## config.mk

```make
export PLATFORM = ihp-sg13g2
export DESIGN_NAME = bennett_run_ctrl
export DESIGN_NICKNAME = d
export VERILOG_FILES = /design/src/rtl/bennett_run_ctrl.sv
export SDC_FILE = /design/constraint.sdc
export NUM_CORES = 1
export LEC_CHECK = 0
export BUFFER_PORTS_ARGS = -buffer_cell sg13g2_buf_2
export CAP_MARGIN = 15
export CORE_UTILIZATION = 48
export CTS_CLUSTER_SIZE = 7
export DETAILED_ROUTE_END_ITERATION = 8
export GPL_TIMING_DRIVEN = 0
export PLACE_DENSITY = 0.86
export SLEW_MARGIN = 10
export SYNTH_ARGS = -nofsm -noshare
export SYNTH_HDL_FRONTEND = slang
export SYNTH_SLANG_ARGS = --single-unit
```

## constraint.sdc

```tcl
create_clock -name clk -period 1.2 [get_ports clk]
set_input_delay 0.24 -clock clk [delete_from_list [all_inputs] [get_ports clk]]
set_output_delay 0.24 -clock clk [all_outputs]
set_load 0.1 [all_outputs]
```

## src/rtl/bennett_run_ctrl.sv

```systemverilog
// Run-control sequencer for the Bennett ramp clock generator: RUN/STEP/HALT, cycle counting, watchdog.
// Defining BENNETT_PEAK_HOLD_EN adds a hold input that parks the generator at its ramp peak.
module bennett_run_ctrl #(
  parameter int WIDTH   = 11,
  parameter int CNT_W   = 16,
  parameter int TIMEOUT = 4 * WIDTH
) (
  input  logic             clk,
  input  logic             reset,
  input  logic             cmd_valid,
  output logic             cmd_ready,
  input  logic [1:0]       cmd_op,
  input  logic [CNT_W-1:0] cmd_count,
  output logic             gen_en,
  output logic             gen_reset,
  input  logic             gen_instflag,
  input  logic             gen_mclk,
`ifdef BENNETT_PEAK_HOLD_EN
  input  logic             hold,
`endif
  output logic             busy,
  output logic             done,
  output logic [CNT_W-1:0] cycles_left,
  output logic             err_timeout
);

  localparam logic [2:0] S_IDLE  = 3'd0;
  localparam logic [2:0] S_START = 3'd1;
  localparam logic [2:0] S_RUN   = 3'd2;
  localparam logic [2:0] S_DRAIN = 3'd3;
  localparam logic [2:0] S_ERR   = 3'd4;

  localparam logic [1:0] OP_RUN  = 2'b01;
  localparam logic [1:0] OP_STEP = 2'b10;
  localparam logic [1:0] OP_HALT = 2'b11;

  localparam int              WD_W    = $clog2(TIMEOUT + 1);
  localparam logic [WD_W-1:0] WD_LAST = WD_W'(TIMEOUT - 1);
  localparam logic [WD_W-1:0] WD_ONE  = {{(WD_W-1){1'b0}}, 1'b1};
  localparam logic [CNT_W-1:0] CNT_ONE = {{(CNT_W-1){1'b0}}, 1'b1};

  logic [2:0]       state_r, state_nx;
  logic [WD_W-1:0]  wd_r, wd_nx;
  logic [CNT_W-1:0] cycles_left_r, cycles_left_nx;
  logic             instflag_q_r, flag_rise_s, accept_s, wd_hit_s;
  logic             active_s, active_nx_s, parked_nx_s;
  logic             gen_en_r, gen_reset_r, busy_r, done_r, err_r;
  logic             done_nx, err_nx, gen_en_nx;

  assign cmd_ready   = (state_r == S_IDLE) | (state_r == S_RUN) | (state_r == S_ERR);
  assign accept_s    = cmd_valid & cmd_ready;
  assign flag_rise_s = gen_instflag & ~instflag_q_r;
  assign active_s    = (state_r == S_RUN) | (state_r == S_DRAIN);
  assign active_nx_s = (state_nx == S_RUN) | (state_nx == S_DRAIN);
  // A flag on the same edge as the watchdog limit proves the generator alive
  assign wd_hit_s    = gen_en_r & (wd_r == WD_LAST) & ~flag_rise_s;
  assign gen_en_nx   = active_s & active_nx_s & ~parked_nx_s;

  assign gen_en      = gen_en_r;
  assign gen_reset   = gen_reset_r;
  assign busy        = busy_r;
  assign done        = done_r;
  assign cycles_left = cycles_left_r;
  assign err_timeout = err_r;

`ifdef BENNETT_PEAK_HOLD_EN
  logic mclk_q_r, parked_r;

  // Park on an mclk rise while hold is set; stay parked until hold drops
  always_comb begin
    parked_nx_s = 1'b0;
    if (active_s) begin
      if (parked_r) begin
        parked_nx_s = hold;
      end else begin
        parked_nx_s = hold & gen_mclk & ~mclk_q_r;
      end
    end else begin
      parked_nx_s = 1'b0;
    end
  end

  // Peak-hold edge and park registers
  always_ff @(posedge clk or posedge reset) begin
    if (reset) begin
      mclk_q_r <= 1'b0;
      parked_r <= 1'b0;
    end else begin
      mclk_q_r <= gen_mclk;
      parked_r <= parked_nx_s;
    end
  end
`else
  logic unused_s;
  assign unused_s    = gen_mclk;
  assign parked_nx_s = 1'b0;
`endif

  // Sequencer next state, remaining-cycle count and completion/error flags
  always_comb begin
    state_nx       = state_r;
    cycles_left_nx = cycles_left_r;
    done_nx        = 1'b0;
    err_nx         = err_r;
    case (state_r)
      S_IDLE: begin
        if (accept_s && ((cmd_op == OP_RUN) || (cmd_op == OP_STEP))) begin
          state_nx       = S_START;
          cycles_left_nx = (cmd_op == OP_STEP) ? CNT_ONE : cmd_count;
        end else begin
          state_nx = S_IDLE;
        end
      end
      S_START: state_nx = S_RUN;
      S_RUN: begin
        // The final count completes before a simultaneous HALT is considered
        if (flag_rise_s && (cycles_left_r == CNT_ONE)) begin
          state_nx       = S_IDLE;
          cycles_left_nx = '0;
          done_nx        = 1'b1;
        end else if (wd_hit_s) begin
          state_nx = S_ERR;
          err_nx   = 1'b1;
        end else begin
          if (flag_rise_s && (cycles_left_r != '0)) begin
            cycles_left_nx = cycles_left_r - CNT_ONE;
          end else begin
            cycles_left_nx = cycles_left_r;
          end
          if (accept_s && (cmd_op == OP_HALT)) begin
            state_nx = S_DRAIN;
          end else begin
            state_nx = S_RUN;
          end
        end
      end
      S_DRAIN: begin
        if (flag_rise_s) begin
          state_nx       = S_IDLE;
          cycles_left_nx = '0;
          done_nx        = 1'b1;
        end else if (wd_hit_s) begin
          state_nx = S_ERR;
          err_nx   = 1'b1;
        end else begin
          state_nx = S_DRAIN;
        end
      end
      S_ERR: begin
        if (accept_s && (cmd_op == OP_HALT)) begin
          state_nx       = S_IDLE;
          cycles_left_nx = '0;
          err_nx         = 1'b0;
        end else begin
          state_nx = S_ERR;
        end
      end
      default: begin
        state_nx       = S_IDLE;
        cycles_left_nx = '0;
        err_nx         = 1'b0;
      end
    endcase
  end

  // Watchdog counts enabled cycles since the last instFlag; idle states hold it at zero
  always_comb begin
    wd_nx = wd_r;
    if (flag_rise_s || !active_s) begin
      wd_nx = '0;
    end else if (gen_en_r) begin
      wd_nx = wd_r + WD_ONE;
    end else begin
      wd_nx = wd_r;
    end
  end

  // State and registered outputs
  always_ff @(posedge clk or posedge reset) begin
    if (reset) begin
      state_r       <= S_IDLE;
      wd_r          <= '0;
      cycles_left_r <= '0;
      instflag_q_r  <= 1'b0;
      gen_en_r      <= 1'b0;
      gen_reset_r   <= 1'b0;
      busy_r        <= 1'b0;
      done_r        <= 1'b0;
      err_r         <= 1'b0;
    end else begin
      state_r       <= state_nx;
      wd_r          <= wd_nx;
      cycles_left_r <= cycles_left_nx;
      instflag_q_r  <= gen_instflag;
      gen_en_r      <= gen_en_nx;
      gen_reset_r   <= (state_r == S_START);
      busy_r        <= (state_nx != S_IDLE);
      done_r        <= done_nx;
      err_r         <= err_nx;
    end
  end

endmodule

```

==> metrics.yaml <==
clk_latency_ns: 0.22
dr.pass1.iters: 4
crit_path_end_kind: "flip-flop"
crit_required_ns: 1.30
cts_htree_levels: 3
gp_congestion: 0.511
rsz0062_at_grt: "true"
synth_seq_cells: 31
status: "complete, but fails checks"
violations: "negative setup slack"
criticalPathCategory: "reg -> reg"
start_util: 0.511
synth_area_per_cell_sq_um: 15.5
drtAntennaViolNets: 0
relSlewSlack: 0.889
core_sq_um: 6630
io_pins: 45
drt-metal2-wl_um: 4480
max_freq_mhz: 734
hold_class: "in -> reg"
wl_per_cell_um: 28.1
antenna_found_initial: 0
fin_nets: 348
drcViolationCount: 0
synth.cell_area_sq_um: 3390
finalCriticalPeriod_ns: 1.36
fin_area_sq_um: 4680
drv_slew: 0
cts_buffers: 9
power_density_nw_per_um2: 1240
grt_pass1_wl_um: 12800
hpwl_um: 5730
dieArea_sq_um: 14200
drt_iter0_drc: 206
grt_pass1_vias: 2049
synth_cell_types: 31
clkSinkCount: 31
arrival_ns: 1.47
finalSetupViolCount: 16
via_per_inst: 6.76
diodes: 0
ir_drop_mv: 18.1
areaGrowthSynthToFinish_pct: 38.2
hold_viol: 0
nWellTaps: 0
drv_cap: 0
netlist_instances: 219
vias: 2223
cts_buffer_depth: 2
n_fill_cell: 295
cp-start-kind: "flip-flop"
grt_usage: 0.0819
path_max_fanout: 8
grt_max_degree: 9
overflow: 0
final_common_cell: "buf_2"
min_period_over_period: 1.14
hold_buffers: 0
cts_tree: "done"
drive_above_1_share: 0.365
fin_tns_setup_ns: -2.03
die_w_um: 119
path_clk_slew_ns: 0.04
regArea_sq_um: 1550
multiInputGateArea_sq_um: 1860
clock_skew_ns: 0.00552
layout_common_cells: "buf_2, buf_1, nand3_1"
wl_metal3_um: 3890
leakagePower_nw: 158
rows: 21
port_buffers: 43
tightestPinTransition_ns: 0.278
placed_cell_area_sq_um: 3930
metal4_length_um: 884
routed_wl_um: 9250
setup_ws_ns: -0.163
die-height_um: 119
ys_warn_count: 1
synth_nets: 242
drv_fanout: 0
cts-root-buf: "buf_4"
yosysSeqAreaShare: 0.448
==> final timing paths <==
check	startpoint	endpoint	slack (ns)	cells past startpoint
hold / removal	gen_instflag	instflag_q_r$_DFF_PP0_	0.13	1
min in group asynchronous	reset	wd_r[5]$_DFFE_PP0P_	0.40	3
max in group asynchronous	reset	cycles_left[5]$_DFFE_PP0P_	0.46	4
setup / recovery	cycles_left[10]$_DFFE_PP0P_	cycles_left[4]$_DFFE_PP0P_	-0.16	8
hold reg to reg	err_timeout$_DFFE_PP0P_	err_timeout$_DFFE_PP0P_	0.29	2
setup reg to reg	cycles_left[10]$_DFFE_PP0P_	cycles_left[4]$_DFFE_PP0P_	-0.16	8
==> flip-flops by register name, indices dropped and copies added (netlist names) <==
register and count:
cycles_left 16, wd_r 6, state_r 3, busy 1, done 1, err_timeout 1
gen_en 1, gen_reset 1, instflag_q_r 1
==> layer usage <==
metal,up-vias,track usage,part of all wire
Metal5,-,0,0
Metal4,0,0.00504,0.096
Metal3,144,0.122,0.42
Metal2,1041,0.213,0.48
Metal1,1038,-,-
==> report_power, final <==
group | internal, mW | total (mW) | switching (mW)
registers | 1.87 | 2.04 | 0.174
clock network | 0.323 | 0.589 | 0.266
logic | 1.07 | 3.16 | 2.09
==> stage by stage <==
stage               hold slack (ns)  total power, mW  utilization  setup slack (ns)  cells
global route                 0.0970             6.05        0.706            -0.193    329
detailed placement            0.282             4.57        0.593            -0.525    279
floorplan                     0.272             3.97            -            -0.161    219
global placement              0.285             4.46        0.575            -0.249    262
CTS                           0.111             5.36        0.650            -0.202    307
finish                        0.126             5.80        0.706            -0.163    329
==> cells in the mapped netlist (all sizes together) <==
cell	n	area, sq um
and2	1	9.07
a22oi	6	65.1
nand4	3	32.7
nand2b	7	63.5
a221oi	6	87.1
or2	2	18.1
nand3	22	200
nor3	21	198
a21o	18	229
nor2b	4	39.9
nand2	20	145
nor2	18	134
nor4	4	54.4
dfrbpq	31	1520
buf	12	111
or4	2	29.0
xnor2	2	29.0
xor2	5	72.6
and3	3	38.1
mux2	1	18.1
o21ai	6	54.4
inv	5	27.2
or3	7	88.9
nand3b	2	25.4
a21oi	11	99.8
==> layout make-up <==
cell class / count / share of cell area
clock buffer: 14 / 0.0356
inverter: 5 / 0.00581
buffer: 8 / 0.0159
sequential: 31 / 0.331
timing repair buffer: 99 / 0.213
clock inverter: 1 / 0.00116
multi-input combinational: 171 / 0.398
==> logic make-up after synthesis <==
kind of cell | Yosys count | synth area share
flip-flops | 31 | 0.448
buffers and inverters | 17 | 0.0407
AO/OA/AOI/OAI | 47 | 0.158
multiplexers | 1 | 0.00536
XOR/XNOR | 7 | 0.0300
AND/OR/NAND/NOR | 116 | 0.318
==> repair_timing <==
| action | CTS | global route |
|---|---|---|
| pin swaps | 13 | 31 |
| setup buffers | 16 | 26 |
| resized for setup | 25 | 35 |
| setup endpoints to repair | 19 | 20 |
==> critical path: stages, from the launching register on <==
cell and delay, ns:
dfrbpq_2 0.19, or4_1 0.25, buf_2 0.12, nor4_2 0.19
nand3_1 0.13, buf_2 0.12, buf_8 0.09, nand3_1 0.04
a21o_1 0.11
Note: power is estimated with default switching activity, not from simulation.
